This design was run with modified .lib files in place of the original ASAP7 PDK's. Gate delays, capacitances and power were changed (see the excerpt below), so these are not the results of the original ASAP7. The PDK's .lef, .gds and wire RC files are unchanged.

File: src/rtl/pipeline_pkg.sv
// Shared widths, control-bit positions, FSM encoding and MEM/WB payload for the memory stage.
package pipeline_pkg;

  localparam int unsigned DATA_W = 32;
  localparam int unsigned REG_W  = 5;
  localparam int unsigned CTRL_W = 3;

  localparam int unsigned CTRL_REGWRITE = 2;
  localparam int unsigned CTRL_MEMTOREG = 1;
  localparam int unsigned CTRL_MEMWRITE = 0;

  typedef enum logic [1:0] {
    IDLE = 2'd0,
    BUSY = 2'd1,
    DONE = 2'd2
  } mem_state_e;

  typedef struct packed {
    logic              regwrite;
    logic [DATA_W-1:0] result;
    logic [REG_W-1:0]  writereg;
  } memwb_t;

  function automatic logic is_word_aligned(input logic [DATA_W-1:0] addr);
    return addr[1:0] == 2'b00;
  endfunction

endpackage

File: src/rtl/memory_stage_if.sv
// Data-memory req/ack bus between the MEM stage (master) and the memory (slave).
interface memory_stage_if;

  logic                             dmem_req;
  logic                             dmem_we;
  logic [pipeline_pkg::DATA_W-1:0]  dmem_addr;
  logic [pipeline_pkg::DATA_W-1:0]  dmem_wdata;
  logic                             dmem_ack;
  logic [pipeline_pkg::DATA_W-1:0]  dmem_rdata;

  modport master (
    output dmem_req, dmem_we, dmem_addr, dmem_wdata,
    input  dmem_ack, dmem_rdata
  );

  modport slave (
    input  dmem_req, dmem_we, dmem_addr, dmem_wdata,
    output dmem_ack, dmem_rdata
  );

endinterface

File: src/rtl/mem_wb_register.sv
// MEM/WB pipeline register; a bubble kills the write enable and holds the data fields.
module mem_wb_register
  import pipeline_pkg::*;
(
  input  logic   clk,
  input  logic   reset,
  input  logic   i_bubble,
  input  memwb_t i_d,
  output memwb_t o_q
);

  always_ff @(posedge clk) begin
    if (reset) begin
      o_q <= '0;
    end else if (i_bubble) begin
      o_q.regwrite <= 1'b0;
    end else begin
      o_q <= i_d;
    end
  end

endmodule

File: src/rtl/memory_stage.sv
// MEM stage: runs the req/ack data-memory access, stalls upstream while it is outstanding
// and feeds the MEM/WB register.
module memory_stage
  import pipeline_pkg::*;
#(
  parameter int unsigned TIMEOUT_CYCLES = 16
) (
  input  logic              clk,
  input  logic              reset,
  input  logic [CTRL_W-1:0] ctrls_m,
  input  logic [DATA_W-1:0] aluout_m,
  input  logic [DATA_W-1:0] writedata_m,
  input  logic [REG_W-1:0]  writereg_m,
  memory_stage_if.master    dmem,
  output logic              stall_m,
  output logic              regwrite_w,
  output logic [DATA_W-1:0] result_w,
  output logic [REG_W-1:0]  writereg_w,
  output logic              mem_err
);

  localparam int unsigned   CNT_W    = $clog2(TIMEOUT_CYCLES + 1);
  localparam logic [CNT_W-1:0] CNT_LAST = CNT_W'(TIMEOUT_CYCLES - 1);

  mem_state_e        r_state;
  mem_state_e        w_state_nxt;
  logic              w_access;
  logic              w_is_store;
  logic              w_start;
  logic              w_misalign;
  logic              w_ack_done;
  logic              w_timeout;

  logic              r_req;
  logic              r_we;
  logic [DATA_W-1:0] r_addr;
  logic [DATA_W-1:0] r_wdata;
  logic [DATA_W-1:0] r_rdata;
  logic [CNT_W-1:0]  r_cnt;
  logic              r_err_cur;
  logic              r_mem_err;

  memwb_t            w_memwb_d;
  memwb_t            w_memwb_q;

  assign w_access   = ctrls_m[CTRL_MEMTOREG] | ctrls_m[CTRL_MEMWRITE];
  assign w_is_store = ctrls_m[CTRL_MEMWRITE];

  always_ff @(posedge clk) begin
    if (reset) r_state <= IDLE;
    else       r_state <= w_state_nxt;
  end

  always_comb begin
    w_state_nxt = r_state;
    w_start     = 1'b0;
    w_misalign  = 1'b0;
    w_ack_done  = 1'b0;
    w_timeout   = 1'b0;
    case (r_state)
      IDLE: begin
        if (w_access) begin
          if (is_word_aligned(aluout_m)) begin
            w_state_nxt = BUSY;
            w_start     = 1'b1;
          end else begin
            w_state_nxt = DONE;
            w_misalign  = 1'b1;
          end
        end
      end
      BUSY: begin
        // An ack on the final wait cycle still completes normally.
        if (dmem.dmem_ack) begin
          w_state_nxt = DONE;
          w_ack_done  = 1'b1;
        end else if (r_cnt == CNT_LAST) begin
          w_state_nxt = DONE;
          w_timeout   = 1'b1;
        end
      end
      DONE:    w_state_nxt = IDLE;
      default: w_state_nxt = IDLE;
    endcase
  end

  // Bus latches, wait counter, load-data latch and error flags.
  always_ff @(posedge clk) begin
    if (reset) begin
      r_req     <= 1'b0;
      r_we      <= 1'b0;
      r_addr    <= '0;
      r_wdata   <= '0;
      r_rdata   <= '0;
      r_cnt     <= '0;
      r_err_cur <= 1'b0;
      r_mem_err <= 1'b0;
    end else begin
      r_req <= (w_state_nxt == BUSY);
      if (w_start) begin
        r_addr  <= aluout_m;
        r_wdata <= writedata_m;
        r_we    <= w_is_store;
        r_cnt   <= '0;
      end else if (r_state == BUSY) begin
        r_cnt <= r_cnt + CNT_W'(1);
      end
      if (w_ack_done) begin
        r_rdata <= dmem.dmem_rdata;
      end else if (w_timeout || w_misalign) begin
        r_rdata <= '0;
      end
      if (w_timeout || w_misalign) begin
        r_err_cur <= 1'b1;
        r_mem_err <= 1'b1;
      end else if (r_state == DONE) begin
        r_err_cur <= 1'b0;
      end
    end
  end

  assign stall_m = w_access & (r_state != DONE);

  always_comb begin
    w_memwb_d          = '0;
    w_memwb_d.regwrite = ctrls_m[CTRL_REGWRITE] & ~w_is_store & ~r_err_cur;
    w_memwb_d.result   = (ctrls_m[CTRL_MEMTOREG] & ~w_is_store) ? r_rdata : aluout_m;
    w_memwb_d.writereg = writereg_m;
  end

  mem_wb_register u_mem_wb (
    .clk      (clk),
    .reset    (reset),
    .i_bubble (stall_m),
    .i_d      (w_memwb_d),
    .o_q      (w_memwb_q)
  );

  assign dmem.dmem_req   = r_req;
  assign dmem.dmem_we    = r_we;
  assign dmem.dmem_addr  = r_addr;
  assign dmem.dmem_wdata = r_wdata;

  assign regwrite_w = w_memwb_q.regwrite;
  assign result_w   = w_memwb_q.result;
  assign writereg_w = w_memwb_q.writereg;
  assign mem_err    = r_mem_err;

endmodule

File: src/flat_wrapper.sv
// flat-port wrapper written by rule: the top's interface ports become plain ports
module memory_stage_flat import pipeline_pkg::*;
#(
  parameter int unsigned TIMEOUT_CYCLES = 16
)
  (clk, reset, ctrls_m, aluout_m, writedata_m, writereg_m, stall_m, regwrite_w, result_w, writereg_w, mem_err, dmem_dmem_req, dmem_dmem_we, dmem_dmem_addr, dmem_dmem_wdata, dmem_dmem_ack, dmem_dmem_rdata);
  memory_stage_if dmem_i ();
  input  logic clk;
  input  logic reset;
  input  logic [CTRL_W-1:0] ctrls_m;
  input  logic [DATA_W-1:0] aluout_m;
  input  logic [DATA_W-1:0] writedata_m;
  input  logic [REG_W-1:0] writereg_m;
  output logic stall_m;
  output logic regwrite_w;
  output logic [DATA_W-1:0] result_w;
  output logic [REG_W-1:0] writereg_w;
  output logic mem_err;
  output wire logic [$bits(dmem_i.dmem_req)-1:0] dmem_dmem_req;
  output wire logic [$bits(dmem_i.dmem_we)-1:0] dmem_dmem_we;
  output wire logic [$bits(dmem_i.dmem_addr)-1:0] dmem_dmem_addr;
  output wire logic [$bits(dmem_i.dmem_wdata)-1:0] dmem_dmem_wdata;
  input wire logic [$bits(dmem_i.dmem_ack)-1:0] dmem_dmem_ack;
  input wire logic [$bits(dmem_i.dmem_rdata)-1:0] dmem_dmem_rdata;
  assign dmem_dmem_req = dmem_i.dmem_req;
  assign dmem_dmem_we = dmem_i.dmem_we;
  assign dmem_dmem_addr = dmem_i.dmem_addr;
  assign dmem_dmem_wdata = dmem_i.dmem_wdata;
  assign dmem_i.dmem_ack = dmem_dmem_ack;
  assign dmem_i.dmem_rdata = dmem_dmem_rdata;
  memory_stage #(.TIMEOUT_CYCLES(TIMEOUT_CYCLES)) u_core (.clk(clk), .reset(reset), .ctrls_m(ctrls_m), .aluout_m(aluout_m), .writedata_m(writedata_m), .writereg_m(writereg_m), .dmem(dmem_i), .stall_m(stall_m), .regwrite_w(regwrite_w), .result_w(result_w), .writereg_w(writereg_w), .mem_err(mem_err));
endmodule
File: config.mk
export PLATFORM = asap7
export DESIGN_NAME = memory_stage_flat
export DESIGN_NICKNAME = d
export VERILOG_FILES = /design/src/rtl/pipeline_pkg.sv /design/src/rtl/memory_stage_if.sv /design/src/rtl/mem_wb_register.sv /design/src/rtl/memory_stage.sv /design/src/flat_wrapper.sv
export SDC_FILE = /design/constraint.sdc
export NUM_CORES = 1
export LEC_CHECK = 0
export BUFFER_PORTS_ARGS = -buffer_cell BUFx2_ASAP7_75t_R
export CORE_MARGIN = 1.2
export CORE_UTILIZATION = 50
export CORNER = TC
export CTS_BUF_LIST = BUFx8_ASAP7_75t_R
export DETAILED_ROUTE_END_ITERATION = 7
export MAX_ROUTING_LAYER = M5
export PLACE_DENSITY = 0.78
export SLEW_MARGIN = 10
export SYNTH_ARGS = -nofsm -noshare
export SYNTH_HDL_FRONTEND = slang
export SYNTH_SLANG_ARGS = --single-unit
export TC_NLDM_LIB_FILES = /design/modified/asap7sc7p5t_AO_RVT_TT_nldm_211120.lib /design/modified/asap7sc7p5t_INVBUF_RVT_TT_nldm_220122.lib /design/modified/asap7sc7p5t_OA_RVT_TT_nldm_211120.lib /design/modified/asap7sc7p5t_SIMPLE_RVT_TT_nldm_211120.lib /design/modified/asap7sc7p5t_SEQ_RVT_TT_nldm_220123.lib
File: constraint.sdc
# times in ps, capacitances in fF
create_clock -name clk -period 380 [get_ports clk]
set_input_delay 0 -clock clk [delete_from_list [all_inputs] [get_ports clk]]
set_output_delay 0 -clock clk [all_outputs]
set_load 2 [all_outputs]
File: asap7_excerpts/config.mk
# From asap7/config.mk (excerpt)
# A value set with ?= is a default, which the design's own settings replace.
export DONT_USE_CELLS          = *x1p*_ASAP7* *xp*_ASAP7*
export DONT_USE_CELLS          += SDF* ICG*
export PLACE_DENSITY ?= 0.60
export MIN_ROUTING_LAYER       ?= M2
export MIN_CLK_ROUTING_LAYER   ?= M4
export MAX_ROUTING_LAYER       ?= M7
File: asap7_excerpts/tech.lef
# From asap7/lef/asap7_tech_1x_201209.lef (excerpt)
LAYER M1
  TYPE ROUTING ;
  DIRECTION VERTICAL ;
  PITCH 0.036 ;
  WIDTH 0.018 ;
END M1
LAYER M2
  TYPE ROUTING ;
  DIRECTION HORIZONTAL ;
  WIDTH 0.018 ;
  PITCH 0.045 0.036 ;
END M2
LAYER M3
  TYPE ROUTING ;
  DIRECTION VERTICAL ;
  PITCH 0.036 ;
  WIDTH 0.018 ;
END M3
LAYER M4
  TYPE ROUTING ;
  DIRECTION HORIZONTAL ;
  PITCH 0.048 ;
  WIDTH 0.024 ;
END M4
LAYER M5
  TYPE ROUTING ;
  DIRECTION VERTICAL ;
  PITCH 0.048 ;
  WIDTH 0.024 ;
END M5
LAYER M6
  TYPE ROUTING ;
  DIRECTION HORIZONTAL ;
  PITCH 0.064 ;
  WIDTH 0.032 ;
END M6
LAYER M7
  TYPE ROUTING ;
  DIRECTION VERTICAL ;
  PITCH 0.064 ;
  WIDTH 0.032 ;
  TYPE ROUTING ;
  DIRECTION VERTICAL ;
END M7
# From asap7/lef/asap7sc7p5t_28_R_1x_220121a.lef (excerpt)
SITE asap7sc7p5t
  CLASS CORE ;
  SIZE 0.054 BY 0.270 ;
END asap7sc7p5t
File: asap7_excerpts/setRC.tcl
# From asap7/setRC.tcl (excerpt)
# Resistance in kohm and capacitance in fF, per um of wire. Final timing uses extracted values instead.
set_layer_rc -layer M2 -resistance 4.62311E-02 -capacitance 1.84542E-01
set_layer_rc -layer M3 -resistance 3.63251E-02 -capacitance 1.53955E-01
set_layer_rc -layer M4 -resistance 2.03083E-02 -capacitance 1.89434E-01
set_layer_rc -layer M5 -resistance 1.93005E-02 -capacitance 1.71593E-01
set_layer_rc -layer M6 -resistance 1.18619E-02 -capacitance 1.76146E-01
set_layer_rc -layer M7 -resistance 1.25311E-02 -capacitance 1.47030E-01
set_wire_rc -signal -resistance 3.23151E-02 -capacitance 1.73323E-01
set_wire_rc -clock -resistance 5.13971E-02 -capacitance 1.44549E-01
File: asap7_excerpts/modified/cells.lib
/* Modified .lib (not the original ASAP7 values) */
/* Excerpt of the modified library that the flow read. Cells: for some kinds of gate, the type with
   the most total area after synthesis of the first run. Some cells of the worst setup path after
   synthesis of the first run are included. Delay tables are given for some arcs of that path, cut
   to the rows and columns near its slews and loads. Where several tables fit an arc's edges, the
   slowest sets its delay; tables that set no delay on this path are left out. The other tables are
   samples, cut to their first index points. All files have the units and conditions of the first.
   Everything else is left out. */
/* /design/modified/asap7sc7p5t_AO_RVT_TT_nldm_211120.lib (modified) */
library (asap7sc7p5t_AO_RVT_TT_nldm_211120) {
  delay_model : table_lookup;
  capacitive_load_unit (1,ff);
  leakage_power_unit : "1pW";
  time_unit : "1ps";
  voltage_unit : "1V";
  nom_voltage : 0.7;
  lu_table_template (delay_template_7x7_x1) {
    variable_1 : input_net_transition;
    variable_2 : total_output_net_capacitance;
  }
  cell (AO21x1_ASAP7_75t_R) {
    area : 0.08748;
    leakage_power () {
      value : 95.8531;
    }
    pin (Y) {
      direction : output;
      function : "(A1 * A2) + (B)";
    }
    pin (A1) {
      direction : input;
      capacitance : 0.539344;
      rise_capacitance : 0.539344;
      fall_capacitance : 0.531055;
    }
    pin (A2) {
      direction : input;
      capacitance : 0.552919;
      rise_capacitance : 0.552919;
      fall_capacitance : 0.552522;
    }
    pin (B) {
      direction : input;
      capacitance : 0.553615;
      rise_capacitance : 0.547575;
      fall_capacitance : 0.553615;
    }
  }
  cell (AO22x2_ASAP7_75t_R) {
    area : 0.1458;
    pin (Y) {
      direction : output;
      function : "(A1 * A2) + (B1 * B2)";
      timing () {
        related_pin : "B2";
        timing_sense : positive_unate;
        timing_type : combinational;
        when : "(!A1 * A2 * B1)";
        cell_rise (delay_template_7x7_x1) {
          index_1 ("10, 20");
          index_2 ("1.44, 2.88");
          values ( \
            "28.8248, 33.6784", \
            "32.8206, 37.58" \
          );
        }
      }
    }
    pin (A1) {
      direction : input;
      capacitance : 0.494888;
      rise_capacitance : 0.494888;
      fall_capacitance : 0.493874;
    }
    pin (A2) {
      direction : input;
      capacitance : 0.541918;
      rise_capacitance : 0.535553;
      fall_capacitance : 0.541918;
    }
    pin (B1) {
      direction : input;
      capacitance : 0.529726;
      rise_capacitance : 0.529726;
      fall_capacitance : 0.521612;
    }
    pin (B2) {
      direction : input;
      capacitance : 0.567344;
      rise_capacitance : 0.567315;
      fall_capacitance : 0.567344;
    }
  }
  cell (AOI21x1_ASAP7_75t_R) {
    area : 0.11664;
    pin (Y) {
      direction : output;
      function : "(!A1 * !B) + (!A2 * !B)";
      timing () {
        related_pin : "B";
        timing_sense : negative_unate;
        timing_type : combinational;
        when : "(A1 * !A2)";
        cell_rise (delay_template_7x7_x1) {
          index_1 ("10, 20");
          index_2 ("2.88, 5.76");
          values ( \
            "25.7189, 39.8494", \
            "29.6972, 43.8741" \
          );
        }
      }
    }
    pin (A1) {
      direction : input;
      capacitance : 1.07914;
      rise_capacitance : 1.06587;
      fall_capacitance : 1.07914;
    }
    pin (A2) {
      direction : input;
      capacitance : 0.93439;
      rise_capacitance : 0.93439;
      fall_capacitance : 0.933591;
    }
    pin (B) {
      direction : input;
      capacitance : 1.10034;
      rise_capacitance : 1.10034;
      fall_capacitance : 1.09843;
    }
  }
}
/* /design/modified/asap7sc7p5t_INVBUF_RVT_TT_nldm_220122.lib (modified) */
library (asap7sc7p5t_INVBUF_RVT_TT_nldm_211120) {
  lu_table_template (delay_template_7x7_x1) {
    variable_1 : input_net_transition;
    variable_2 : total_output_net_capacitance;
  }
  power_lut_template (power_template_7x7_x1) {
    variable_1 : input_transition_time;
    variable_2 : total_output_net_capacitance;
  }
  cell (BUFx2_ASAP7_75t_R) {
    area : 0.0729;
    leakage_power () {
      value : 113.234;
    }
    pin (Y) {
      direction : output;
      function : "A";
      internal_power () {
        related_pin : "A";
        rise_power (power_template_7x7_x1) {
          index_1 ("5, 10");
          index_2 ("1.44, 2.88");
          values ( \
            "0.236358, 0.247661", \
            "0.231401, 0.241766" \
          );
        }
      }
    }
    pin (A) {
      direction : input;
      capacitance : 0.416738;
      rise_capacitance : 0.416738;
      fall_capacitance : 0.416699;
    }
  }
  cell (BUFx3_ASAP7_75t_R) {
    area : 0.08748;
    pin (Y) {
      direction : output;
      function : "A";
      timing () {
        related_pin : "A";
        timing_sense : positive_unate;
        timing_type : combinational;
        cell_fall (delay_template_7x7_x1) {
          index_1 ("5, 10, 20");
          index_2 ("1.44, 2.88, 5.76, 11.52");
          values ( \
            "19.3018, 21.8854, 26.2455, 33.9595", \
            "21.2662, 23.857, 28.2154, 35.9556", \
            "25.5461, 28.1142, 32.4484, 39.9923" \
          );
        }
      }
    }
    pin (A) {
      direction : input;
      capacitance : 0.49108;
      rise_capacitance : 0.49108;
      fall_capacitance : 0.491061;
    }
  }
  cell (BUFx6f_ASAP7_75t_R) {
    area : 0.1458;
    pin (Y) {
      direction : output;
      function : "A";
      timing () {
        related_pin : "A";
        timing_sense : positive_unate;
        timing_type : combinational;
        cell_fall (delay_template_7x7_x1) {
          index_1 ("10, 20");
          index_2 ("2.88, 5.76, 11.52");
          values ( \
            "20.5155, 23.126, 27.4962", \
            "24.6621, 27.2355, 31.6062" \
          );
        }
      }
    }
    pin (A) {
      direction : input;
      capacitance : 0.938239;
      rise_capacitance : 0.937318;
      fall_capacitance : 0.938239;
    }
  }
  cell (INVx1_ASAP7_75t_R) {
    area : 0.04374;
    leakage_power () {
      value : 28.1373;
    }
    pin (Y) {
      direction : output;
      function : "!A";
      timing () {
        related_pin : "A";
        timing_sense : negative_unate;
        timing_type : combinational;
        cell_rise (delay_template_7x7_x1) {
          index_1 ("5, 10");
          index_2 ("0.72, 1.44");
          values ( \
            "7.80508, 11.1206", \
            "9.83028, 13.126" \
          );
        }
      }
    }
    pin (A) {
      direction : input;
      capacitance : 0.489743;
      rise_capacitance : 0.489743;
      fall_capacitance : 0.489521;
    }
  }
}
/* /design/modified/asap7sc7p5t_OA_RVT_TT_nldm_211120.lib (modified) */
library (asap7sc7p5t_OA_RVT_TT_nldm_211120) {
  lu_table_template (delay_template_7x7_x1) {
    variable_1 : input_net_transition;
    variable_2 : total_output_net_capacitance;
  }
  power_lut_template (power_template_7x7_x1) {
    variable_1 : input_transition_time;
    variable_2 : total_output_net_capacitance;
  }
  cell (OA211x2_ASAP7_75t_R) {
    area : 0.11664;
    leakage_power () {
      value : 88.7298;
    }
    pin (Y) {
      direction : output;
      function : "(A1 * B * C) + (A2 * B * C)";
      internal_power () {
        related_pin : "C";
        when : "(!A1 * A2 * B)";
        rise_power (power_template_7x7_x1) {
          index_1 ("5, 10");
          index_2 ("1.44, 2.88, 5.76");
          values ( \
            "0.197047, 0.20352, 0.211789", \
            "0.194983, 0.201601, 0.210439" \
          );
        }
      }
    }
    pin (A1) {
      direction : input;
      capacitance : 0.449045;
      rise_capacitance : 0.444473;
      fall_capacitance : 0.449045;
    }
    pin (A2) {
      direction : input;
      capacitance : 0.475555;
      rise_capacitance : 0.475319;
      fall_capacitance : 0.475555;
    }
    pin (B) {
      direction : input;
      capacitance : 0.362307;
      rise_capacitance : 0.362307;
      fall_capacitance : 0.356545;
    }
    pin (C) {
      direction : input;
      capacitance : 0.372098;
      rise_capacitance : 0.372098;
      fall_capacitance : 0.364188;
    }
  }
  cell (OA21x2_ASAP7_75t_R) {
    area : 0.10206;
    pin (Y) {
      direction : output;
      function : "(A1 * B) + (A2 * B)";
      timing () {
        related_pin : "B";
        timing_sense : positive_unate;
        timing_type : combinational;
        when : "(A1 * !A2)";
        cell_fall (delay_template_7x7_x1) {
          index_1 ("10, 20, 40");
          index_2 ("1.44, 2.88, 5.76");
          values ( \
            "20.394, 23.6476, 29.264", \
            "24.3152, 27.5687, 33.2071", \
            "30.95, 34.3273, 40.0655" \
          );
        }
      }
    }
    pin (A1) {
      direction : input;
      capacitance : 0.510309;
      rise_capacitance : 0.503373;
      fall_capacitance : 0.510309;
    }
    pin (A2) {
      direction : input;
      capacitance : 0.5381;
      rise_capacitance : 0.53721;
      fall_capacitance : 0.5381;
    }
    pin (B) {
      direction : input;
      capacitance : 0.526842;
      rise_capacitance : 0.526842;
      fall_capacitance : 0.519902;
    }
  }
}
/* /design/modified/asap7sc7p5t_SIMPLE_RVT_TT_nldm_211120.lib (modified) */
library (asap7sc7p5t_SIMPLE_RVT_TT_nldm_211120) {
  lu_table_template (delay_template_7x7_x1) {
    variable_1 : input_net_transition;
    variable_2 : total_output_net_capacitance;
  }
  cell (AND3x1_ASAP7_75t_R) {
    area : 0.08748;
    leakage_power () {
      value : 64.4864;
    }
    pin (Y) {
      direction : output;
      function : "(A * B * C)";
      timing () {
        related_pin : "A";
        timing_sense : positive_unate;
        timing_type : combinational;
        cell_rise (delay_template_7x7_x1) {
          index_1 ("5, 10, 20");
          index_2 ("0.72, 1.44");
          values ( \
            "18.6177, 21.8328", \
            "19.7192, 22.9744", \
            "22.1553, 25.317" \
          );
        }
      }
    }
    pin (A) {
      direction : input;
      capacitance : 0.477702;
      rise_capacitance : 0.477173;
      fall_capacitance : 0.477702;
    }
    pin (B) {
      direction : input;
      capacitance : 0.447942;
      rise_capacitance : 0.447942;
      fall_capacitance : 0.438292;
    }
    pin (C) {
      direction : input;
      capacitance : 0.447355;
      rise_capacitance : 0.447355;
      fall_capacitance : 0.436814;
    }
  }
  cell (NAND2x1_ASAP7_75t_R) {
    area : 0.08748;
    leakage_power () {
      value : 79.3749;
    }
    pin (Y) {
      direction : output;
      function : "(!A) + (!B)";
      timing () {
        related_pin : "A";
        timing_sense : negative_unate;
        timing_type : combinational;
        cell_rise (delay_template_7x7_x1) {
          index_1 ("5, 10, 20");
          index_2 ("0.72, 1.44");
          values ( \
            "11.9337, 15.3425", \
            "13.9064, 17.4271", \
            "18.1133, 21.5677" \
          );
        }
      }
    }
    pin (A) {
      direction : input;
      capacitance : 1.0595;
      rise_capacitance : 1.0595;
      fall_capacitance : 1.02075;
    }
    pin (B) {
      direction : input;
      capacitance : 1.05965;
      rise_capacitance : 1.05806;
      fall_capacitance : 1.05965;
    }
  }
  cell (NOR2x1_ASAP7_75t_R) {
    area : 0.08748;
    leakage_power () {
      value : 38.5695;
    }
    pin (Y) {
      direction : output;
      function : "(!A * !B)";
      timing () {
        related_pin : "A";
        timing_sense : negative_unate;
        timing_type : combinational;
        cell_rise (delay_template_7x7_x1) {
          index_1 ("5, 10");
          index_2 ("0.72, 1.44, 2.88");
          values ( \
            "9.8759, 12.8614, 18.7428", \
            "11.4759, 14.4849, 20.3969" \
          );
        }
      }
    }
    pin (A) {
      direction : input;
      capacitance : 0.981333;
      rise_capacitance : 0.944468;
      fall_capacitance : 0.981333;
    }
    pin (B) {
      direction : input;
      capacitance : 0.996836;
      rise_capacitance : 0.996836;
      fall_capacitance : 0.994416;
    }
  }
  cell (OR2x2_ASAP7_75t_R) {
    area : 0.08748;
    leakage_power () {
      value : 150.186;
    }
    pin (Y) {
      direction : output;
      function : "(A) + (B)";
      timing () {
        related_pin : "A";
        timing_sense : positive_unate;
        timing_type : combinational;
        cell_rise (delay_template_7x7_x1) {
          index_1 ("5, 10, 20");
          index_2 ("1.44, 2.88, 5.76");
          values ( \
            "23.1757, 27.4016, 34.9613", \
            "25.3855, 29.6314, 37.1945", \
            "29.6035, 33.7946, 41.3546" \
          );
        }
      }
    }
    pin (A) {
      direction : input;
      capacitance : 0.491515;
      rise_capacitance : 0.480594;
      fall_capacitance : 0.491515;
    }
    pin (B) {
      direction : input;
      capacitance : 0.505141;
      rise_capacitance : 0.505141;
      fall_capacitance : 0.503972;
    }
  }
  cell (XNOR2x2_ASAP7_75t_R) {
    area : 0.16038;
    leakage_power () {
      value : 122.999;
    }
    pin (Y) {
      direction : output;
      function : "(A * B) + (!A * !B)";
      timing () {
        related_pin : "A";
        timing_sense : positive_unate;
        timing_type : combinational;
        when : "B";
        cell_rise (delay_template_7x7_x1) {
          index_1 ("5, 10, 20");
          index_2 ("1.44, 2.88, 5.76");
          values ( \
            "25.6957, 30.0322, 37.4794", \
            "27.0505, 31.3865, 38.8352", \
            "29.6885, 34.0101, 41.431" \
          );
        }
      }
    }
    pin (A) {
      direction : input;
      capacitance : 1.06019;
      rise_capacitance : 1.05555;
      fall_capacitance : 1.06019;
    }
    pin (B) {
      direction : input;
      capacitance : 1.02498;
      rise_capacitance : 1.02498;
      fall_capacitance : 0.910989;
    }
  }
}
/* /design/modified/asap7sc7p5t_SEQ_RVT_TT_nldm_220123.lib (modified) */
library (asap7sc7p5t_SEQ_RVT_TT_nldm_220123) {
  lu_table_template (delay_template_7x7) {
    variable_1 : input_net_transition;
    variable_2 : total_output_net_capacitance;
  }
  power_lut_template (passive_power_template_7x1) {
    variable_1 : input_transition_time;
  }
  cell (DFFHQNx1_ASAP7_75t_R) {
    area : 0.2916;
    leakage_power () {
      value : 130.95;
    }
    pin (QN) {
      direction : output;
      function : "IQN";
      timing () {
        related_pin : "CLK";
        timing_sense : non_unate;
        timing_type : rising_edge;
        cell_fall (delay_template_7x7) {
          index_1 ("5, 10");
          index_2 ("0.72, 1.44");
          values ( \
            "42.2187, 47.0851", \
            "43.8358, 48.7008" \
          );
        }
      }
    }
    pin (CLK) {
      direction : input;
      capacitance : 0.50322;
      rise_capacitance : 0.502935;
      fall_capacitance : 0.50322;
      internal_power () {
        when : "(!D * !QN)";
        fall_power (passive_power_template_7x1) {
          index_1 ("5, 10");
          values ( \
            "0.56236, 0.558997" \
          );
        }
      }
    }
    pin (D) {
      direction : input;
      capacitance : 0.592351;
      rise_capacitance : 0.592351;
      fall_capacitance : 0.589048;
    }
    ff (IQN,IQNN) {
      clocked_on : "CLK";
      next_state : "!D";
    }
  }
}
The following results are with the modified .lib, not the original.
### Use of the excerpt's cells after synthesis of the first run

Instances and area
* DFFHQNx1: count 144, area of all instances 41.990 um2
* OA211x2: count 101, area of all instances 11.781 um2
* BUFx2: count 118, area of all instances 8.602 um2
* AO21x1: count 96, area of all instances 8.398 um2
* INVx1: count 145, area of all instances 6.342 um2
* AO22x2: count 29, area of all instances 4.228 um2
* AND3x1: count 39, area of all instances 3.412 um2
* OA21x2: count 30, area of all instances 3.062 um2
* BUFx3: count 9, area of all instances 0.787 um2
* AOI21x1: count 6, area of all instances 0.700 um2
* BUFx6f: count 4, area of all instances 0.583 um2
* OR2x2: count 5, area of all instances 0.437 um2
* NOR2x1: count 4, area of all instances 0.350 um2
* NAND2x1: count 3, area of all instances 0.262 um2
* XNOR2x2: count 1, area of all instances 0.160 um2
* other types (11): count 49, area of all instances 4.913 um2
* total: count 783, area of all instances 96.009 um2

### Worst setup path after synthesis of the first run, arc by arc

Ideal clock, no wire load.

* path type: register to register
* clock arrival at the launching flip-flop: 0.0 ps

Arcs
* DFFHQNx1: timing arc CLK to QN, edge in and out rise to fall, input transition 0.0 ps, fanout 1, output load 0.49 fF, cell delay 39.1 ps, output arrival 39.1 ps
* BUFx3: timing arc A to Y, edge in and out fall to fall, input transition 15.6 ps, fanout 8, output load 4.89 fF, cell delay 29.3 ps, output arrival 68.3 ps
* OA211x2: timing arc B to Y, edge in and out fall to fall, input transition 18.2 ps, fanout 2, output load 2.00 fF, cell delay 44.8 ps, output arrival 113.1 ps
* BUFx6f: timing arc A to Y, edge in and out fall to fall, input transition 19.1 ps, fanout 10, output load 5.12 fF, cell delay 26.3 ps, output arrival 139.4 ps
* OA21x2: timing arc B to Y, edge in and out fall to fall, input transition 12.3 ps, fanout 2, output load 2.20 fF, cell delay 23.0 ps, output arrival 162.4 ps
* AOI21x1: timing arc B to Y, edge in and out fall to rise, input transition 15.2 ps, fanout 6, output load 4.00 fF, cell delay 33.3 ps, output arrival 195.7 ps
* BUFx6f: timing arc A to Y, edge in and out rise to rise, input transition 52.5 ps, fanout 10, output load 6.17 fF, cell delay 34.4 ps, output arrival 230.1 ps
* AO22x2: timing arc B2 to Y, edge in and out rise to rise, input transition 17.1 ps, fanout 1, output load 0.59 fF, cell delay 28.8 ps, output arrival 258.9 ps

* data arrival time: 258.9 ps
* required time: 361.1 ps
* slack: 102.2 ps

The following results are with the modified .lib, not the original.
==> results of run 1 <==
[per-stage QoR]
step / hold slack [ps] / utilization (%) / power, mW
floorplan: 8.13 / - / 0.671
global placement: 27.4 / 57.1 / 0.715
detailed placement: 27.8 / 57.1 / 0.716
CTS: -31.2 / 67.1 / 1.12
global route: 0.0526 / 68.2 / 1.15
finish: 2.88 / 68.2 / 1.13
[worst paths after layout]
path                                                end                                  start  depth (start not counted)  slack, ps
setup / recovery                                stall_m           u_core.r_state[0]$_SDFF_PP0_                          5         64
hold / removal          u_core.r_rdata[21]$_SDFFE_PP0P_                    dmem_dmem_rdata[21]                          4          3
setup reg to reg        u_core.r_rdata[13]$_SDFFE_PP0P_           u_core.r_state[0]$_SDFF_PP0_                          6         77
hold reg to reg   u_core.dmem.dmem_addr[1]$_SDFFE_PP0P_  u_core.dmem.dmem_addr[1]$_SDFFE_PP0P_                          2         54
[flip-flops by register name (all words and copies together), names as in the netlist, 2 cells and up]
name	cells
u_core.dmem.dmem_addr	32
u_core.dmem.dmem_wdata	32
u_core.r_cnt	5
u_core.r_rdata	32
u_core.r_state	2
u_core.u_mem_wb.o_q	38
[layer usage]
metal | up-vias | part of all wire [%] | wire (um) | global-route usage [%]
M1 | 3234 | - | - | -
M2 | 4294 | 35 | 866 | 23.0
M3 | 572 | 49 | 1220 | 22.4
M4 | 158 | 9.4 | 233 | 3.01
M5 | 0 | 6.1 | 150 | 4.84
M6 | 0 | 0 | 0 | -
M7 | - | 0 | 0 | -
[layout make-up]
cell class / instances / area share [%]
Sequential cell: 144 / 33.1
Multi-Input combinational cell: 362 / 29.7
Timing Repair Buffer: 459 / 26.7
Inverter: 146 / 5.07
Clock buffer: 17 / 2.35
Tap cell: 100 / 2.30
Clock inverter: 14 / 0.690
[cell families after synthesis]
group	count (synthesis)	share of synthesized area (%)
buf+inv	277	17.1
simple gates	89	8.19
flops	144	43.7
compound gates	271	30.7
xor+xnor	2	0.334
[where the power goes]
| group | total (mW) | switching (mW) | internal, mW |
|---|---|---|---|
| clock | 0.379 | 0.163 | 0.216 |
| combinational | 0.265 | 0.106 | 0.159 |
| sequential | 0.483 | 0.00716 | 0.476 |
[layout by cell type (no fill, tap or decap), drive strengths merged]
cell type	count
AOI211	3
BUF	476
OAI22	1
OAI21	2
OA211	101
AND3	39
INV	160
AND4	1
NAND2	3
NOR2	4
AOI21	6
OR3	2
AND5	1
OR2	5
AND2	32
OA21	30
AO22	32
AO21	96
DFFHQN	144
OR4	2
XOR2	1
XNOR2	1
[worst max-delay path, delay by kind of cell (launching register included)]
family	cells	cell delay, ps
AOI/OAI and AO/OA	1	46
buffers and inverters	4	123
DFF	1	71
==> summary.md, run 1 <==
| Metric | Value |
|---|---|
| Fin nets | `1237` |
| Final worst-path cycle share | `83.1%` |
| Rows | `50` |
| Yosys top cell area share | `43.7%` |
| Leak | `approximately 83 nW` |
| Share of post-route cells with drive strength above 1 | `60.2%` |
| Pre-CTS setup slack | `just over 90 ps` |
| Drt first pass iters | `4` |
| Drt wl/cell | `1.99 um` |
| Post-CTS setup buffers | `0` |
| Synth cell types | `26` |
| DRT antenna net count | `0` |
| Die ar. | `264 sq um` |
| Sink Count | `approximately 140` |
| Grt ovf | `0` |
| Final Cell Area | `127 sq um` |
| Area after DPL | `around 110 sq um` |
| Layout area overhead | `32.0%` |
| HP Class | `in -> reg` |
| CTS H-tree lvls | `4` |
| Ys Warns | `1` |
| Most frequent cell after synthesis | `INVx1` |
| Arr. time, crit path | `316 ps` |
| Worst-Margin Slew | `about 210 ps` |
| Vias in the first global route | `7720` |
| Largest stage delay, worst path | `71 ps` |
| Async set-reset flop share out of synthesis | `0%` |
| Slowest CP cell | `DFFHQNx1` |
| GPL Wtd Cong | `0.593` |
| Register bit total from synthesis | `144` |
| Post-Route Skew | `3.92 ps` |
| Post-synthesis cell count | `783` |
| Worst-skew pair later-pin latency | `69 ps` |
| Die X | `16.3 um` |
| CTS clk-pin slew, worst paths | `18 ps` |
| Root buffer cell | `BUFx8` |
| Setup CP Type | `reg -> out` |
| CORE AREA | `186 sq um` |
| Post-Syn Area | `96.0 sq um` |
| Synth top area cells | `DFFHQNx1 44%, OA211x2 12%, BUFx2 9.0%` |
| Register area | `42.0 sq um` |
| Global-route wire length before repair | `3.72 mm` |
| Synth Flop Type | `DFFHQNx1` |
| Die height | `16.3 um` |
| Port bufs | `212` |
| Initial Util | `51.6%` |
| # DRC | `0` |
| # diodes | `0` |
| DR iter-0 viols | `207` |
| Final Routed Wirelength | `between 2 and 2.5 mm` |
| Non-filler cells, final | `1242` |
| Rel. slew slack | `around 36%` |
| Post-synth top cells | `145 x INVx1, 144 x DFFHQNx1, 118 x BUFx2, 101 x OA211x2, 96 x AO21x1` |
| CTS buffer count | `17` |
| Hpwl dp | `around 1.5 mm` |
| Final hold violations | `0` |
| Cell Pwr Density | `8890 nW/um^2` |
| CTS Hold Bufs | `203` |
| RSZ-0062 raised after global routing | `no` |
| # resized after CTS | `0` |
| CP cell instances | `INVx2 -> OAI22x1 -> INVx1 -> BUFx3 -> BUFx2` |
| Status | `finished clean` |
| Cells after DPL | `981` |
| Max Slew Vio Count | `0` |
| Startpoint Class | `flop` |
| Fin crit period | `316 ps` |
| Via count | `8258` |
| Post-route setup slack | `roughly 64 ps` |
| Post-synthesis net count | `between 800 and 900` |
| Clock Path Buffers | `2` |
| Final setup violation count | `0` |
| Max Cap Viol | `0` |
| CTS tree | `built` |
| VDD IR-drop max | `3640 uV` |
| Syn Area/Cell | `0.123 sq um` |
| Area of the multi-input gates | `37.6 sq um` |
| Leading area contributor after synthesis | `DFFHQNx1` |
| Crit end category | `output pin` |
| Seq/Total Area, Yosys | `between 40% and 50%` |
| All-Layer GR Usage | `about 14%` |
| Crit-path max FO | `17` |
| Vias per cell | `6.65` |
| Data required time of the critical path | `between 300 and 400 ps` |
| # IOs | `213` |
| Max Fclk | `3170 MHz` |
| Pin count of the biggest net entering global routing | `64` |
| Fin Setup TNS | `0 ps` |
| Layout filler cell count | `a little over 900` |
Power figures use the tool's default switching activity.
==> inputs of run 2 (changes only) <==
CORE_UTILIZATION = 49   (was 50)
PLACE_DENSITY = 0.79   (was 0.78)
clock period = 265 ps   (was 380 ps; I/O delays follow)
The following results are with the modified .lib, not the original.
==> run 2 against run 1 <==
Against the previous run:
- count of clock-buffer cells in the layout unchanged
- die area is 1.7% higher
- critical path depth did not move
- global-route usage decreased by 0.11 points
- power grew 49%
- combinational power is 52% higher
- sequential cell count unchanged
- final cell count up 1.4%
==> summary.md, run 2 (synthesis results as in run 1) <==
| Metric | Value |
|---|---|
| CORE AREA | `192 sq um` |
| CTS buffer count | `17` |
| Crit end category | `flop` |
| Biggest register | `u_core.u_mem_wb.o_q` |
| Hpwl dp | `approximately 1.6 mm` |
| Post-Route Skew | `5.41 ps` |
| Leak | `85.1 nW` |
| Final worst-path cycle share | `96.8%` |
| # diodes | `0` |
| Number of flip-flops in the largest register | `38` |
| # IOs | `213` |
| All-Layer GR Usage | `14.1%` |
| VDD IR-drop max | `4820 uV` |
| Vias per cell | `6.60` |
| FF-to-FF End | `u_core.r_rdata[9]$_SDFFE_PP0P_` |
| Commonest non-fill, non-tap cell in the layout | `BUFx2` |
| Die height | `16.4 um` |
| Status | `finished clean` |
| Minimum hold slack | `between 2 and 3 ps` |
| Arr. time, crit path | `314 ps` |
| DR iter-0 viols | `about 150` |
| GPL Wtd Cong | `roughly 0.57` |
| Fin Setup TNS | `0 ps` |
| Die X | `16.4 um` |
| Setup CP Type | `reg -> reg` |
| Core Util, Final | `approximately two thirds` |
| Crit-path max FO | `23` |
| Worst-skew pair later-pin latency | `71 ps` |
| Fin crit period | `256 ps` |
| Rel. slew slack | `approximately 58%` |
| Most frequent cells in the layout | `441 x BUFx2, 144 x INVx1, 144 x DFFHQNx1, 101 x OA211x2, 96 x AO21x1` |
| Final hold violations | `0` |
| Fin nets | `1252` |
| Drt wl/cell | `1.98 um` |
| R2R cell count | `5` |
| Startpoint Class | `flop` |
| R2R setup slack | `about 8.5 ps` |
| CTS tree | `built` |
| Port bufs | `212` |
| CP endpoint | `u_core.r_rdata[9]$_SDFFE_PP0P_` |
| Final Routed Wirelength | `roughly 2.5 mm` |
| Area after DPL | `between 100 and 150 sq um` |
| Clock Path Buffers | `2` |
| Root buffer cell | `BUFx8` |
| CP Launch Point | `u_core.r_state[1]$_SDFF_PP0_` |
| Sink Count | `around 140` |
| Data required time of the critical path | `322 ps` |
| Layout area overhead | `35.6%` |
| Initial Util | `50.0%` |
| Final setup violation count | `0` |
| Max Fclk | `just under 4000 MHz` |
| Die ar. | `about 270 sq um` |
| Grt ovf | `0` |
| CTS H-tree lvls | `4` |
| Cell Pwr Density | `12900 nW/um^2` |
| Global-route wire length before repair | `around 3.7 mm` |
| Vias in the first global route | `a little under 8k` |
| Pin count of the biggest net entering global routing | `43` |
| Max Cap Viol | `0` |
| Final Cell Area | `between 100 and 150 sq um` |
| Drt first pass iters | `4` |
| Pwr Total | `1.68 mW` |
| Via count | `just over 8k` |
| Share of post-route cells with drive strength above 1 | `just over 60%` |
| HP Class | `in -> reg` |
| Rows | `51` |
| Worst reg2reg startpoint | `u_core.r_state[1]$_SDFF_PP0_` |
| # DRC | `0` |
| DRT antenna net count | `0` |
| CTS clk-pin slew, worst paths | `between 15 and 20 ps` |
| Max Slew Vio Count | `0` |
| Worst-Margin Slew | `136 ps` |
run 2: changes by cell type in the layout (fill, tap and decap cells not counted), sizes merged:
cell | previous run | this run
BUF | 476 | 491
CKINVDC | 0 | 5
INV | 160 | 156
run 2: worst max-delay path, stage by stage (launching register included):
cell      delay, ps
DFFHQNx1         56
OA211x2          57
OA21x2           29
AOI21x1          22
BUFx6f           34
AO22x2           38
run 2: report_power, final:
group	internal, mW	switching (mW)
Clock	0.323	0.263
Sequential	0.681	0.00980
Combinational	0.245	0.156
Total	1.25	0.428
run 2: stage by stage:
stage / instances / setup WS [ps]
after CTS: 1233 / 1.20
after global placement: 994 / 14.8
after global routing: 1260 / -0.806
after detailed placement: 994 / 12.3
after floorplan: 783 / -10.5
final: 1260 / 8.50
run 2: worst min path at each step:
stage                              startpoint                                  to  slack [ps]  depth (start not counted)
after floorplan                    ctrls_m[2]  u_core.u_mem_wb.o_q[37]$_SDFF_PP0_           8                          1
after global placement             ctrls_m[2]  u_core.u_mem_wb.o_q[37]$_SDFF_PP0_          28                          2
after detailed placement           ctrls_m[2]  u_core.u_mem_wb.o_q[37]$_SDFF_PP0_          28                          2
after CTS                  dmem_dmem_rdata[0]      u_core.r_rdata[0]$_SDFFE_PP0P_          -3                          4
after global routing      dmem_dmem_rdata[19]     u_core.r_rdata[19]$_SDFFE_PP0P_         0.1                          4
final                      dmem_dmem_rdata[1]      u_core.r_rdata[1]$_SDFFE_PP0P_           3                          4
run 2: per-layer routing:
layer | vias to the layer above | track usage (%) | wire length, um
M1 | 3265 | - | -
M5 | 0 | 4.50 | 161
M6 | 0 | - | 0
M3 | 568 | 22.8 | 1240
M2 | 4315 | 22.3 | 845
M4 | 163 | 3.09 | 251
M7 | - | - | 0
run 2: layout make-up:
| class | instances | area, sq um |
|---|---|---|
| multi-input cells | 362 | 37.6 |
| clock buffers | 17 | 2.97 |
| inverters | 146 | 6.44 |
| repair buffers | 474 | 35.8 |
| flip-flops and latches | 144 | 42.0 |
| fillers | 943 | 61.7 |
| well taps | 102 | 2.97 |
| clock inverters | 15 | 2.36 |
run 2: what timing repair did:
action / in CTS / in global routing
endpoints found under the hold margin: 108 / 24
endpoints found under the setup margin: 1 / 2
gates resized for setup: 2 / 4
setup buffers: 1 / 3
pin swaps: 0 / 1
hold buffers: 206 / 24
cloned: 0 / 1
==> inputs of run 3 (changes only) <==
--- a/config.mk
+++ b/config.mk
@@ -14,3 +14,3 @@
 export MAX_ROUTING_LAYER = M5
-export PLACE_DENSITY = 0.79
+export PLACE_DENSITY = 0.89
 export SLEW_MARGIN = 10
==> constraint.sdc (replaced) <==
# times in ps, capacitances in fF
create_clock -name clk -period 265 [get_ports clk]
set_input_delay 53 -clock clk [delete_from_list [all_inputs] [get_ports clk]]
set_output_delay 53 -clock clk [all_outputs]
set_load 2 [all_outputs]
The following results are with the modified .lib, not the original.
==> run 3 against run 2 <==
Against the previous run:
- the flow now finishes with violations (negative setup slack)
- setup slack got worse by 15 ps
- die area did not move
- sequential share of layout area rose by 4.8 points
- global-route usage fell by 1.3 points
- design area fell by 13%
- combinational power fell by 18%
- power fell by 5.5%
- clock power fell by 3.9%
- count of clock-buffer cells in the layout did not move
- critical path type unchanged
- largest power group unchanged
- non-clock buffer count fell by 224
- core utilization fell by 8.7 points
==> summary.md, run 3 (synthesis results as in run 1) <==
| Metric | Value |
|---|---|
| Fin nets | `1028` |
| Sink Count | `between 100 and 150` |
| Final hold violations | `0` |
| CP Launch Point | `u_core.r_state[0]$_SDFF_PP0_` |
| Post-route setup slack | `-6.50 ps` |
| Commonest non-fill, non-tap cell in the layout | `BUFx2` |
| VDD IR-drop max | `about 5700 uV` |
| Crit end category | `flop` |
| # IOs | `213` |
| # DRC | `0` |
| Max Slew Vio Count | `0` |
| Vias in the first global route | `6871` |
| Grt ovf | `0` |
| Number of flip-flops in the largest register | `38` |
| Worst-Margin Slew | `101 ps` |
| CTS buffer count | `17` |
| CTS H-tree lvls | `4` |
| All-Layer GR Usage | `12.9%` |
| Core Util, Final | `59.1%` |
| Critical hold path startpoint | `ctrls_m[2]` |
| Drt wl/cell | `2.15 um` |
| Arr. time, crit path | `between 300 and 400 ps` |
| Die ar. | `between 200 and 300 sq um` |
| Data required time of the critical path | `322 ps` |
| Rel. slew slack | `68.3%` |
| CTS Hold Bufs | `0` |
| Cells after DPL | `999` |
| Post-Route Skew | `4.46 ps` |
| Setup CP Type | `reg -> reg` |
| Initial Util | `about 50%` |
| Max Cap Viol | `0` |
| GPL Wtd Cong | `0.624` |
| Worst-skew pair later-pin latency | `70 ps` |
| RSZ-0062 raised after global routing | `yes` |
| # diodes | `0` |
| Share of post-route cells with drive strength above 1 | `about half` |
| Final setup violation count | `23` |
| DRT antenna net count | `0` |
| Rows | `51` |
| Most frequent cells in the layout | `211 x BUFx2, 144 x DFFHQNx1, 143 x INVx1, 101 x OA211x2, 96 x AO21x1` |
| Pwr Total | `between 1.5 and 2 mW` |
| CORE AREA | `192 sq um` |
| Drt first pass iters | `4` |
| CTS clk-pin slew, worst paths | `about 19 ps` |
| Worst hold path depth | `2` |
| HP Class | `in -> reg` |
| Fin crit period | `271 ps` |
| CTS tree | `built` |
| Port bufs | `212` |
| Via count | `7228` |
| R2R cell count | `6` |
| Pin count of the biggest net entering global routing | `49` |
| Hpwl dp | `1.64 mm` |
| Worst reg2reg startpoint | `u_core.r_state[0]$_SDFF_PP0_` |
| DR iter-0 viols | `approximately 190` |
| Vias per cell | `6.99` |
| Clock Path Buffers | `2` |
| Layout filler cell count | `947` |
| Biggest register | `u_core.u_mem_wb.o_q` |
| Crit-path max FO | `9` |
| Max Fclk | `3680 MHz` |
| Layout area overhead | `18.1%` |
| Leak | `73.2 nW` |
| Global-route wire length before repair | `3.40 mm` |
| Cell Pwr Density | `between 10000 and 15000 nW/um^2` |
| Final Routed Wirelength | `2.22 mm` |
| Status | `complete, but fails checks` |
| Startpoint Class | `flop` |
| Root buffer cell | `BUFx8` |
| Die X | `16.4 um` |
| Violated checks | `negative setup slack` |
| Final worst-path cycle share | `102%` |
| R2R setup slack | `-6 ps` |
| Non-filler cells, final | `1034` |
| Die height | `roughly 16 um` |
==> run 3: path summary, 6_finish.rpt <==
check	end
worst max-delay path	u_core.r_rdata[18]$_SDFFE_PP0P_
worst min-delay path	u_core.u_mem_wb.o_q[37]$_SDFF_PP0_
worst max register to register	u_core.r_rdata[18]$_SDFFE_PP0P_
worst min register to register	u_core.mem_err$_SDFFE_PP0P_
==> run 3: critical path, cell delays in order (launching register included) <==
cell and delay (ps):
DFFHQNx1 53, BUFx3 27, OA211x2 50, OA21x2 28, AOI21x1 28, BUFx3 39
AO22x2 31
==> run 3: per-layer routing <==
| metal | track usage (%) | wire length (um) | vias to the layer above |
|---|---|---|---|
| M1 | - | - | 2815 |
| M3 | 19.0 | 1020 | 480 |
| M5 | 5.39 | 189 | 0 |
| M2 | 20.3 | 744 | 3766 |
| M6 | - | 0 | 0 |
| M4 | 3.93 | 264 | 167 |
| M7 | - | 0 | - |
==> run 3: power breakdown <==
| part | internal (mW) | switching (mW) |
|---|---|---|
| logic | 0.191 | 0.140 |
| registers | 0.681 | 0.00998 |
| clock network | 0.316 | 0.248 |
==> run 3: stage by stage <==
| stage | TNS, ps | area [sq um] | setup WS, ps | hold WS [ps] |
|---|---|---|---|---|
| floorplan | -238 | 96.2 | -8.74 | 50.6 |
| detailed placement | 0 | 108 | 0.652 | 53.6 |
| global placement | 0 | 108 | 5.84 | 53.3 |
| finish | -67.2 | 113 | -6.50 | 6.73 |
| CTS | -24.3 | 113 | -2.42 | 5.17 |
| global route | -357 | 113 | -13.7 | 2.78 |
==> run 3: what timing repair did <==
item,in CTS,in global routing
gates resized for setup,7,3
pin swaps,2,2
setup endpoints to repair,1,80
setup buffers,4,2
==> run 3: area by class of cell <==
cell class | count | area [sq um] | area share, %
multi-input combinational | 362 | 37.7 | 33.2
timing repair buffer | 250 | 19.9 | 17.5
clock inverter | 13 | 1.49 | 1.31
inverter | 146 | 6.44 | 5.68
tap | 102 | 2.97 | 2.62
sequential | 144 | 42.0 | 37.0
clock buffer | 17 | 2.97 | 2.62
